File: src/rtl/adc_frame_buffer.sv
// adc_frame_buffer: gathers a DEPTH-sample frame from the ADC reader,
// then streams it word-by-word through the SPI master TX handshake.
module adc_frame_buffer #(
    parameter int DATA_W = 16,
    parameter int DEPTH  = 8
) (
    input  logic              i_Clk,
    input  logic              i_Rst_L,
    input  logic [DATA_W-1:0] i_Data,
    input  logic              i_DV,
    input  logic              i_TX_Ready,
    output logic [DATA_W-1:0] o_TX_Byte,
    output logic              o_TX_DV,
    output logic              o_Frame_Start,
    output logic              o_Busy,
    output logic [7:0]        o_Drop_Count
);

    localparam int AW = $clog2(DEPTH);
    localparam logic [AW-1:0] LAST = AW'(DEPTH - 1);
    localparam logic [AW-1:0] ONE  = AW'(1);

    typedef enum logic [1:0] {
        FILL,
        ISSUE,
        WAIT_ACK,
        WAIT_DONE
    } state_t;

    state_t            state;
    logic [DATA_W-1:0] mem [DEPTH];
    logic [AW-1:0]     wr_ptr;
    logic [AW-1:0]     rd_ptr;

    // Sample storage: written only while a frame is being collected
    always_ff @(posedge i_Clk) begin
        if (i_Rst_L && state == FILL && i_DV) begin
            mem[wr_ptr] <= i_Data;
        end
    end

    // Count samples that arrive while the frame is draining; saturates
    always_ff @(posedge i_Clk) begin
        if (!i_Rst_L) begin
            o_Drop_Count <= 8'd0;
        end else if (i_DV && state != FILL && o_Drop_Count != 8'hFF) begin
            o_Drop_Count <= o_Drop_Count + 8'd1;
        end
    end

    // Frame sequencer with registered strobes and busy flag
    always_ff @(posedge i_Clk) begin
        if (!i_Rst_L) begin
            state         <= FILL;
            wr_ptr        <= '0;
            rd_ptr        <= '0;
            o_TX_Byte     <= '0;
            o_TX_DV       <= 1'b0;
            o_Frame_Start <= 1'b0;
            o_Busy        <= 1'b0;
        end else begin
            o_TX_DV       <= 1'b0;
            o_Frame_Start <= 1'b0;
            unique case (state)
                FILL: begin
                    if (i_DV) begin
                        wr_ptr <= wr_ptr + ONE;
                        if (wr_ptr == LAST) begin
                            rd_ptr <= '0;
                            state  <= ISSUE;
                            o_Busy <= 1'b1;
                        end
                    end
                end
                ISSUE: begin
                    if (i_TX_Ready) begin
                        o_TX_Byte     <= mem[rd_ptr];
                        o_TX_DV       <= 1'b1;
                        o_Frame_Start <= (rd_ptr == '0);
                        state         <= WAIT_ACK;
                    end
                end
                WAIT_ACK: begin
                    if (!i_TX_Ready) begin
                        state <= WAIT_DONE;
                    end
                end
                WAIT_DONE: begin
                    if (i_TX_Ready) begin
                        if (rd_ptr == LAST) begin
                            rd_ptr <= '0;
                            state  <= FILL;
                            o_Busy <= 1'b0;
                        end else begin
                            rd_ptr <= rd_ptr + ONE;
                            state  <= ISSUE;
                        end
                    end
                end
            endcase
        end
    end

endmodule

File: config.mk
export PLATFORM = ihp-sg13g2
export DESIGN_NAME = adc_frame_buffer
export DESIGN_NICKNAME = d
export VERILOG_FILES = /design/src/rtl/adc_frame_buffer.sv
export SDC_FILE = /design/constraint.sdc
export NUM_CORES = 1
export LEC_CHECK = 0
export ABC_AREA = 1
export ABC_CLOCK_PERIOD_IN_PS = 3200
export BUFFER_PORTS_ARGS = -buffer_cell sg13g2_buf_2
export CORE_AREA = 20 20 188 191
export DETAILED_ROUTE_END_ITERATION = 10
export DIE_AREA = 0 0 208 211
export PLACE_DENSITY = 0.74
export SLEW_MARGIN = 10
export SYNTH_ARGS = -nofsm -noshare
export SYNTH_HDL_FRONTEND = slang
export SYNTH_SLANG_ARGS = --single-unit
File: constraint.sdc
create_clock -name i_Clk -period 3.2 [get_ports i_Clk]
set_clock_uncertainty 0.2 [all_clocks]
set_input_delay 0.48 -clock i_Clk [delete_from_list [all_inputs] [get_ports i_Clk]]
set_output_delay 0.48 -clock i_Clk [all_outputs]
set_load 0.01 [all_outputs]
Word level (Yosys, flattened, before mapping). Memory sizes are Yosys's and may differ from the RTL's. A register that Yosys moved wholly into a read port is not among the register bits. Cells that the tools add are included.

Flip-flop bits (word level): 19. RAM bits: 128. Input port bits: 20. Output and inout bits: 27. Logic and storage cells: 59. Memories kept: 1.

$add $sub $neg: 3. Equality and inequality tests: 12. Mux-type cells: 20. Reduce and logical (&&, ||, !) cells: 16.

Memory list: mem (depth 8, bits a word 16, rd ports 1, clocked after Yosys merged registers in 1, wr ports 1, line 31) `logic [DATA_W-1:0] mem [DEPTH];`.

Operators by type and width (count): two-way mux 3 bit (4); two-way mux 2 bit (5); inequality test 2 bit (second input constant) (5); AND reduction 5 bit (2); adder 8 x 1 -> 8 bit (second input constant) (1); two-way mux 1 bit (8); inequality test 8 bit (second input constant) (1); one-hot mux 2 bit (4 select lines) (1); adder 3 x 1 -> 3 bit (second input constant) (2); equality test 3 bit (second input constant) (2); one-hot mux 3 bit (2 select lines) (1); AND reduction 2 bit (3); equality test 2 bit (second input constant) (2); logical AND 1 bit (4); AND reduction 4 bit (1); nonzero test 2 bit (2); logical NOT 3 bit (1); AND reduction 3 bit (1); equality test 2 x 1 -> 1 bit (second input constant) (1); logical NOT 2 bit (1); inequality test 2 x 1 -> 1 bit (second input constant) (1); one-hot mux 1 bit (2 select lines) (1); logical NOT 1 bit (1).

Depth between registers and ports, before layout. Gate-level depths: netlist of the first run.

Word-level depth: 5. Mapped depth: 9. Gate-level depth less buffers: 8.

Least setup slack after synthesis of the first run. No wires, ideal clock.

Kind: in2reg. Start point: input port i_Rst_L. End point: memory mem[2][0]. Setup time: 0.127 ns. Arrival time: 1.103 ns. Data required time: 2.873 ns. Setup slack: 1.770 ns. Stages: 7. Path through: buf_8 > inv_1 > nor2_1 > and3_1 > nand2_2 > buf_4 > o21ai_1.

Cells in the longest elaborated chain, start to end: 4.

RTL lines: start, declared (line 8) `input logic i_Rst_L,`; logical AND 1 bit (2 in series) (line 37) `if (i_Rst_L && state == FILL && i_DV) begin`; two-way mux 1 bit (line 37); two-way mux 1 bit (not written as such) (line 38) `mem[wr_ptr] <= i_Data;`; end, declared (line 31).

No other way between the ends.

==> metrics.md, run 1 <==
| Metric | Value |
|---|---|
| Outcome | `finished, violations left` |
| Failing checks | `fanout limit` |
| Post-CTS Hold Fix Bufs | `0` |
| Max Used Layer | `Metal4` |
| Commonest non-fill, non-tap cell in the layout | `o21ai_1` |
| Leak | `769.3 nW` |
| Worst Hold Depth | `2` |
| H-Tree Depth | `5` |
| Area Overhead vs Synth | `22.00%` |
| Peak supply drop | `between 0.01 and 0.015 V` |
| # rows | `44` |
| Crit path max-delay family | `buffers and inverters` |
| Die Ht | `211 um` |
| Worst path slowest cell | `dfrbpq_1` |
| Critical Path Most Common Cell | `buf_1` |
| Yosys warns | `1` |
| Fmax | `0.5408 GHz` |
| Period utilization | `0.5779` |
| Buffers on Ports | `between 40 and 50` |
| RSZ-0062 raised after global routing | `false` |
| FF-to-FF path depth | `9` |
| Worst Path Arrival | `1890 ps` |
| Slew margin rel. | `0.8342` |
| Syn_area_per_cell | `around 16 um2` |
| Drc violations | `0` |
| Wirelength per Cell | `between 20 and 25 um` |
| Detailed Route WL | `about 26 mm` |
| GRT Total Usage | `0.08165` |
| Setup TNS Final | `0 ps` |
| Post-CTS setup buffers | `0` |
| Max-fanout violation count | `1` |
| CP required | `3240 ps` |
| Metal3 Routed Length | `about 12 mm` |
| GP Congestion | `between 0.5 and 0.6` |
| DRT iter0 DRCs | `317` |
| Hold Fails Final Rpt | `0` |
| Clock latency at the later pin of the worst-skew pair | `approximately 370 ps` |
| Post-DP HPWL | `~19 mm` |
| Final Max Slew Viols | `0` |
| Max clock buf depth | `3` |
| Die X | `between 200 and 250 um` |
| Root buffer cell | `buf_8` |
| Core ar. | `0.02786 mm2` |
| TritonCTS Buffers | `between 40 and 50` |
| First-pass GRT wire length | `between 40 and 50 mm` |
| Initial antenna violation count | `0` |
| Synth Register Bits | `~160` |
| DRT antenna net count | `0` |
| Resized Gates After CTS | `0` |
| Power Dens Cells | `around 330 mW/mm2` |
| Vias | `6,303` |
| Worst-path fanout max | `8` |
| Initial Util | `0.5003` |
| CTS tree | `built` |
| Post-synthesis sequential area ratio | `0.5729` |
| Cell count after synthesis | `854` |
| Vias per inst | `around 5.6` |
| Post-synthesis cell type count | `26` |
| Clock slew at reported path FFs | `approximately 30 ps` |
| Metal4 routed WL | `slightly below 1 mm` |
| CP startpoint kind | `register` |
| Post-Syn Area | `0.01394 mm2` |
| Max-cap violations | `0` |
| Tap Count | `0` |
| Die ar. | `~0.044 mm2` |
| Vias in the first global route | `about 6,400` |
| Tmin final | `between 1500 and 2000 ps` |
| N_diodes | `0` |
| Drt pass-1 iters | `4` |
| Setup CP Type | `reg -> reg` |
| Fin nets | `about 1,100` |
| GRT overflow | `0` |
| CP Capture Type | `register` |
| Metal2 wire length | `between 10 and 15 mm` |
| # setup viols final | `0` |
| Clk sinks | `between 150 and 200` |
| Maximum number of pins on one net before global-route repair | `17` |
| Worst path depth | `9` |
| Worst path cell trace | `buf_1, inv_1, buf_1, buf_1, buf_1, a21oi_1, o21ai_1, a21o_1, a21oi_1` |
| Hold crit path type | `reg -> reg` |
| Layout cell share with drive strength beyond 1 | `0.1001` |
| Tightest Pin Transition | `between 400 and 500 ps` |
| Final Cell Area | `around 0.017 mm2` |
| Max incr delay on CP | `approximately 260 ps` |
| Most frequent cells in the layout | `o21ai_1, dfrbpq_1, tiehi, nand2_1, buf_1` |
| Dpl cell area | `0.01548 mm2` |
| I/O Pins | `47` |
| CP bufs+invs | `5` |
## worst register-to-register path, stage by stage (launching register included)
cell and delay [ps]:
dfrbpq_1 260, buf_1 210, inv_1 160, buf_1 200, buf_1 160, buf_1 170, a21oi_1 90, o21ai_1 70
a21o_1 130, a21oi_1 80
## power breakdown
group	internal, W	switching (W)	total (W)
sequential	0.00306	0.0000731	0.00313
combinational	0.000130	0.000168	0.000297
clock	0.00148	0.000666	0.00215
## synthesized netlist by cell type (all sizes together)
library cell / n / area [um2]
o21ai: 191 / 1733
dfrbpq: 163 / 7985
nand2: 153 / 1143
inv: 59 / 326.6
nand2b: 57 / 517.1
buf: 55 / 557.0
a21oi: 54 / 489.9
nor2: 40 / 301.2
nand3: 39 / 353.8
a21o: 16 / 203.2
nor3: 11 / 114.3
and3: 5 / 63.50
xnor2: 3 / 43.55
a221oi: 2 / 29.03
mux2: 2 / 36.29
nand4: 1 / 10.89
nor2b: 1 / 9.072
tiehi: 1 / 7.258
xor2: 1 / 14.52
## flip-flops by register name (all words and copies together) (netlist names)
signal and count:
mem 128, o_Busy 1, o_Drop_Count 8, o_Frame_Start 1, o_TX_Byte 16, o_TX_DV 1, rd_ptr 3, state 2
wr_ptr 3
## cell type report
type	instances	area, um2
inverter	59	326.6
timing repair buffer	116	927.2
multi-input combinational	576	5062
clock buffer	49	1504
sequential	163	7985
clock inverter	3	16.33
fill	1472	10860
tie	163	1183
## cells by family (layout without fill, tap and decap cells)
kind of cell	Yosys count	in the layout	share of synthesized area
AO/OA/AOI/OAI	263	263	0.1761
XOR/XNOR	4	4	0.004166
buffers and inverters	114	227	0.06339
flip-flops	163	163	0.5729
multiplexers	2	2	0.002603
other	1	163	0.0005207
AND/OR/NAND/NOR	307	307	0.1803
## metrics by stage
| stage | utilization | setup slack, ps | power (W) | hold WS [ps] | cells |
|---|---|---|---|---|---|
| floorplan | - | 1770 | 0.003363 | 65.40 | 1016 |
| global placement | 0.5557 | 1243 | 0.003429 | 75.65 | 1077 |
| detailed placement | 0.5557 | 1180 | 0.003443 | 79.50 | 1077 |
| CTS | 0.6103 | 1335 | 0.005597 | 87.81 | 1129 |
| global route | 0.6103 | 1216 | 0.005759 | 98.09 | 1129 |
| finish | 0.6103 | 1351 | 0.005580 | 84.79 | 1129 |
## metal layers
| layer | vias up | track usage |
|---|---|---|
| Metal1 | 3351 | - |
| Metal2 | 2818 | 0.2014 |
| Metal4 | 0 | 0.001995 |
| Metal3 | 134 | 0.1301 |
| Metal5 | - | 0 |
## path summary, 6_finish.rpt
kind / from / end / slack [ps]
worst max-delay path: rd_ptr[0]$_SDFFE_PN0P_ / o_TX_Byte[2]$_SDFFE_PN0P_ / 1350
worst min-delay path: mem[3][15]$_DFFE_PP_ / mem[3][15]$_DFFE_PP_ / 80
worst max register to register: rd_ptr[0]$_SDFFE_PN0P_ / o_TX_Byte[2]$_SDFFE_PN0P_ / 1350
worst min register to register: mem[3][15]$_DFFE_PP_ / mem[3][15]$_DFFE_PP_ / 80
Note: power is estimated with default switching activity, not from simulation.
==> run 2: changes to the inputs <==
ABC_CLOCK_PERIOD_IN_PS = 1650   (was 3200)
PLACE_DENSITY = 0.76   (was 0.74)
clock period = 1.65 ns   (was 3.2 ns; I/O delays follow)
==> run 2 against run 1 <==
The flow still finishes with violations (fanout limit). Clock-buffer cell count unchanged. Sequential power increased by 94%. Non-clock buffer count increased by 36. Critical path type is now in -> reg. Critical endpoint is now mem[6][9]$_DFFE_PP_. Largest cell class unchanged. Highest routed layer unchanged.
==> metrics.md, run 2 (same netlist as run 1, synthesis figures left out) <==
| Metric | Value |
|---|---|
| Slew margin rel. | `0.8666` |
| Die Ht | `between 200 and 250 um` |
| Vias per inst | `between 5 and 6` |
| Largest register by flop count | `mem` |
| Hold Fails Final Rpt | `0` |
| GRT Total Usage | `0.08432` |
| Worst-path fanout max | `8` |
| Clock latency at the later pin of the worst-skew pair | `370 ps` |
| Max clock buf depth | `3` |
| Setup crit start | `i_Rst_L` |
| Tot Pwr | `0.01087 W` |
| CP Capture Type | `register` |
| Period utilization | `0.9444` |
| Core ar. | `about 0.028 mm2` |
| Max-fanout violation count | `1` |
| Setup CP Type | `in -> reg` |
| I/O Pins | `between 40 and 50` |
| DRT iter0 DRCs | `between 300 and 400` |
| RSZ-0062 raised after global routing | `false` |
| Initial antenna violation count | `0` |
| Largest register FFs | `~130` |
| Initial Util | `0.5003` |
| Reg-to-reg slack, setup | `160 ps` |
| Maximum number of pins on one net before global-route repair | `17` |
| Final Max Slew Viols | `0` |
| Switching share of power | `0.1643` |
| Fin nets | `about 1,200` |
| Clk sinks | `~160` |
| Die ar. | `between 0.04 and 0.05 mm2` |
| First-pass GRT wire length | `~43 mm` |
| Peak supply drop | `between 0.01 and 0.015 V` |
| Commonest non-fill, non-tap cell in the layout | `o21ai_1` |
| Seq pwr share | `0.559` |
| CP endpoint | `mem[6][9]$_DFFE_PP_` |
| Pint | `roughly 0.0091 W` |
| Fmax | `approximately 0.64 GHz` |
| Routing usage on Metal3 | `0.1335` |
| Post-DP HPWL | `19.68 mm` |
| Wirelength per Cell | `about 23 um` |
| Hold crit path type | `in -> reg` |
| N_diodes | `0` |
| Vias in the first global route | `between 6,000 and 7,000` |
| Drt pass-1 iters | `4` |
| Failing checks | `fanout limit` |
| Power Dens Cells | `621.8 mW/mm2` |
| Outcome | `finished, violations left` |
| CTS tree | `built` |
| Drc violations | `0` |
| Worst Path Arrival | `about 1600 ps` |
| CP startpoint kind | `input pin` |
| Top flop regs | `mem: 128 flops, o_TX_Byte: 16 flops, o_Drop_Count: 8 flops` |
| CP required | `about 1700 ps` |
| Tap Count | `0` |
| Area Overhead vs Synth | `25.40%` |
| Clock share of power | `0.386` |
| Die X | `around 210 um` |
| Fillers | `1,400` |
| Dpl cell area | `0.01569 mm2` |
| Most used routing layer | `Metal2` |
| Root buffer cell | `buf_8` |
| Most frequent cells in the layout | `o21ai_1, dfrbpq_1, tiehi, nand2_1, buf_1` |
| Tightest Pin Transition | `334.5 ps` |
| Resized Gates After CTS | `0` |
| Metal4 usage | `0.001297` |
| Max-cap violations | `0` |
| DRT antenna net count | `0` |
| Leak | `~760 nW` |
| Detailed Route WL | `27.18 mm` |
| Vias | `~6,500` |
| GP Congestion | `around 0.5` |
| FF-to-FF path depth | `6` |
| Comb pwr share | `0.055` |
| TritonCTS Buffers | `49` |
| # rows | `between 40 and 50` |
| Tmin final | `between 1500 and 2000 ps` |
| R2R Path End | `mem[4][6]$_DFFE_PP_` |
| # setup viols final | `0` |
| Buffers on Ports | `46` |
| Clock slew at reported path FFs | `~30 ps` |
| Metal2 Use GR | `0.2098` |
| GRT overflow | `0` |
| Final Cell Area | `between 0.015 and 0.02 mm2` |
| Reg2reg start | `wr_ptr[2]$_SDFFE_PN0P_` |
| H-Tree Depth | `5` |
| Setup TNS Final | `0 ps` |
| Layout cell share with drive strength beyond 1 | `0.1124` |
| P_sw | `0.001786 W` |
-- run 2: power groups by stage --
stage | combinational (W) | sequential (W) | clock, W
after floorplan | 0.000458 | 0.00607 | 0
after global placement | 0.000536 | 0.00611 | 0
after detailed placement | 0.000561 | 0.00612 | 0
after CTS | 0.000585 | 0.00608 | 0.00421
after global routing | 0.000676 | 0.00611 | 0.00440
final | 0.000595 | 0.00608 | 0.00420
-- run 2: worst max-delay path: stages --
cell	delay, ps
dlygate4sd3_1	340
buf_2	100
inv_1	110
nor2_1	130
and3_1	180
nand2_2	170
buf_1	190
o21ai_1	120
-- run 2: worst min path at each step --
stage                    startpoint                    to  slack, ps  depth (start not counted)
4_1_cts                   i_Data[4]   mem[6][4]$_DFFE_PP_          5                          3
5_1_grt                   i_Data[4]   mem[7][4]$_DFFE_PP_         20                          3
2_1_floorplan  mem[3][10]$_DFFE_PP_  mem[3][10]$_DFFE_PP_         70                          2
3_3_place_gp    mem[1][2]$_DFFE_PP_   mem[1][2]$_DFFE_PP_         80                          2
6_report                  i_Data[4]   mem[5][4]$_DFFE_PP_         20                          3
3_5_place_dp   mem[2][14]$_DFFE_PP_  mem[2][14]$_DFFE_PP_         80                          2
-- run 2: repair_timing --
| item | 4_1_cts | 5_1_grt |
|---|---|---|
| hold buffers | 14 | 0 |
| endpoints found under the hold margin | 67 | 0 |
| setup buffers | 0 | 3 |
| setup endpoints to repair | 0 | 7 |
-- run 2: cell type report --
cell class              count  area, um2  share of cell area
clock buffers              49       1504             0.08606
clock inverters             3      16.33           0.0009343
inverters                  59      326.6             0.01869
multi-input cells         576       5062              0.2896
flip-flops and latches    163       7985              0.4569
tie cells                 163       1183             0.06768
repair buffers            152       1401             0.08014
-- run 2: routing by layer --
metal / wire length (um) / up-vias
Metal1: - / 3408
Metal2: 14270 / 2899
Metal3: 11780 / 157
Metal4: 1131 / 0
Metal5: 0 / -
-- run 2: through the flow --
| stage | worst slack, ps | hold WS (ps) | util | cells |
|---|---|---|---|---|
| after global routing | 16.70 | 22.20 | 0.6273 | 1165 |
| after floorplan | 447.6 | 65.40 | - | 1016 |
| after global placement | 22.21 | 75.48 | 0.5632 | 1096 |
| final | 91.66 | 24.50 | 0.6273 | 1165 |
| after detailed placement | 36.91 | 79.94 | 0.5632 | 1096 |
| after CTS | 67.38 | 4.981 | 0.6260 | 1162 |
==> run 3: changes to the inputs <==
RECOVER_POWER = 50   (was default)
==> run 3 against run 2 <==
The run still ends with fanout limit unresolved. Combinational power is essentially flat. Power is essentially flat. Hold slack lost 3.5 ps. Die area is the same. Non-clock buffer count is the same. Utilization shrank 0.33 points. Via count grew 0.77%.
==> metrics.md, run 3 (same netlist as run 1, synthesis figures left out) <==
| Metric | Value |
|---|---|
| Tap Count | `0` |
| Max-cap violations | `0` |
| Finished Core Util | `0.6240` |
| CP startpoint kind | `input pin` |
| Vias per inst | `5.591` |
| Fmax | `about 0.64 GHz` |
| DRT iter0 DRCs | `386` |
| First-pass GRT wire length | `42.65 mm` |
| I/O Pins | `47` |
| Reg2reg start | `state[1]$_SDFFE_PN0P_` |
| Peak supply drop | `0.01368 V` |
| Tmin final | `roughly 1600 ps` |
| H-Tree Depth | `5` |
| Hold crit path type | `in -> reg` |
| Reg-to-reg slack, setup | `120 ps` |
| Post-DP HPWL | `approximately 20 mm` |
| CP Capture Type | `register` |
| Place WS | `around 37 ps` |
| Final WS setup | `around 80 ps` |
| Top flop regs | `mem: 128 flops, o_TX_Byte: 16 flops, o_Drop_Count: 8 flops` |
| Die X | `about 210 um` |
| Clock latency at the later pin of the worst-skew pair | `approximately 370 ps` |
| Clock slew at reported path FFs | `20 ps` |
| Detailed Route WL | `between 20 and 30 mm` |
| Drc violations | `0` |
| Critical Path Most Common Cell | `buf_2` |
| Setup CP Type | `in -> reg` |
| Vias in the first global route | `around 6,500` |
| Area Overhead vs Synth | `24.73%` |
| GRT Total Usage | `0.08432` |
| Worst path slowest cell | `dlygate4sd3_1` |
| Outcome | `finished, violations left` |
| Commonest non-fill, non-tap cell in the layout | `o21ai_1` |
| Setup TNS Final | `0 ps` |
| GRT overflow | `0` |
| Largest register FFs | `128` |
| Vias | `between 6,000 and 7,000` |
| Die Ht | `211 um` |
| Final Max Slew Viols | `0` |
| Worst-path fanout max | `8` |
| Worst Path Arrival | `1600 ps` |
| Most frequent cells in the layout | `o21ai_1, dfrbpq_1, tiehi, nand2_1, buf_1` |
| Max incr delay on CP | `between 300 and 400 ps` |
| Initial antenna violation count | `0` |
| Slew margin rel. | `0.8694` |
| RSZ-0062 raised after global routing | `false` |
| Wirelength per Cell | `about 23 um` |
| Largest register by flop count | `mem` |
| Die ar. | `approximately 0.044 mm2` |
| R2R Path End | `mem[1][13]$_DFFE_PP_` |
| Initial Util | `0.5003` |
| Hold Fails Final Rpt | `0` |
| Failing checks | `fanout limit` |
| Final Cell Area | `between 0.015 and 0.02 mm2` |
| Clk sinks | `about 160` |
| Core ar. | `roughly 0.028 mm2` |
| Maximum number of pins on one net before global-route repair | `17` |
| # rows | `44` |
| Worst path cell trace | `dlygate4sd3_1, buf_2, inv_1, nor2_1, and3_1, nand2_1, buf_4, buf_2, o21ai_1` |
| DRT antenna net count | `0` |
| Buffers on Ports | `46` |
| CP required | `~1700 ps` |
| N_diodes | `0` |
| Resized Gates After CTS | `0` |
| Max clock buf depth | `3` |
| Setup crit start | `i_Rst_L` |
| Leak | `759.7 nW` |
| FF-to-FF path depth | `9` |
| CTS tree | `built` |
| TritonCTS Buffers | `around 50` |
| Fin nets | `roughly 1,200` |
| Power Dens Cells | `between 600 and 700 mW/mm2` |
| Dpl cell area | `between 0.015 and 0.02 mm2` |
| CP endpoint | `mem[2][9]$_DFFE_PP_` |
| Max-fanout violation count | `1` |
| Root buffer cell | `buf_8` |
| Tightest Pin Transition | `327.5 ps` |
| # setup viols final | `0` |
| Fillers | `roughly 1,400` |
| Period utilization | `0.9516` |
| GP Congestion | `roughly 0.5` |
| Drt pass-1 iters | `5` |
| Layout cell share with drive strength beyond 1 | `0.07897` |
## run 3: worst min path at each step
| stage | startpoint | end | cells past startpoint |
|---|---|---|---|
| after floorplan | mem[3][10]$_DFFE_PP_ | mem[3][10]$_DFFE_PP_ | 2 |
| after global placement | mem[1][2]$_DFFE_PP_ | mem[1][2]$_DFFE_PP_ | 2 |
| after detailed placement | mem[2][14]$_DFFE_PP_ | mem[2][14]$_DFFE_PP_ | 2 |
| after CTS | i_Data[4] | mem[6][4]$_DFFE_PP_ | 3 |
| after global routing | i_Data[4] | mem[7][4]$_DFFE_PP_ | 3 |
| final | i_Data[1] | mem[6][1]$_DFFE_PP_ | 3 |
## run 3: power breakdown
group	switching [W]	total (W)	internal, W
registers	0.000145	0.00608	0.00593
clock network	0.00132	0.00419	0.00288
logic	0.000321	0.000592	0.000271
total	0.00178	0.0109	0.00908
## run 3: per-stage QoR
| stage | cells | hold slack [ps] | power (W) |
|---|---|---|---|
| 3_5_place_dp | 1096 | 79.94 | 0.006678 |
| 4_1_cts | 1162 | 4.981 | 0.01087 |
| 6_report | 1165 | 20.95 | 0.01086 |
| 2_1_floorplan | 1016 | 65.40 | 0.006523 |
| 3_3_place_gp | 1096 | 75.48 | 0.006644 |
| 5_1_grt | 1165 | 22.20 | 0.01118 |
## run 3: worst max-delay path, delay by kind of cell
family | cells | cell delay, ps
and+or+nand+nor | 3 | 440
AOI/OAI and AO/OA | 1 | 90
buffers and inverters | 5 | 820
## run 3: per-layer routing
layer	vias to the layer above	wire (um)	track usage
Metal1	3413	-	-
Metal2	2943	14280	0.2098
Metal3	158	11840	0.1335
Metal4	0	1013	0.001297
Metal5	-	0	0
## run 3: cell type report
class	instances	area (um2)	share of cell area
clock buffer	49	1504	0.08652
clock inverter	3	16.33	0.0009393
inverter	59	324.8	0.01868
multi-input combinational	576	5044	0.2901
sequential	163	7985	0.4593
tie	163	1183	0.06804
timing repair buffer	152	1328	0.07639
## run 3: timing repair
item / in CTS / in global routing
hold buffers: 14 / 0
endpoints found under the setup margin: 0 / 7
hold endpoints to repair: 67 / 0
setup buffers: 0 / 3
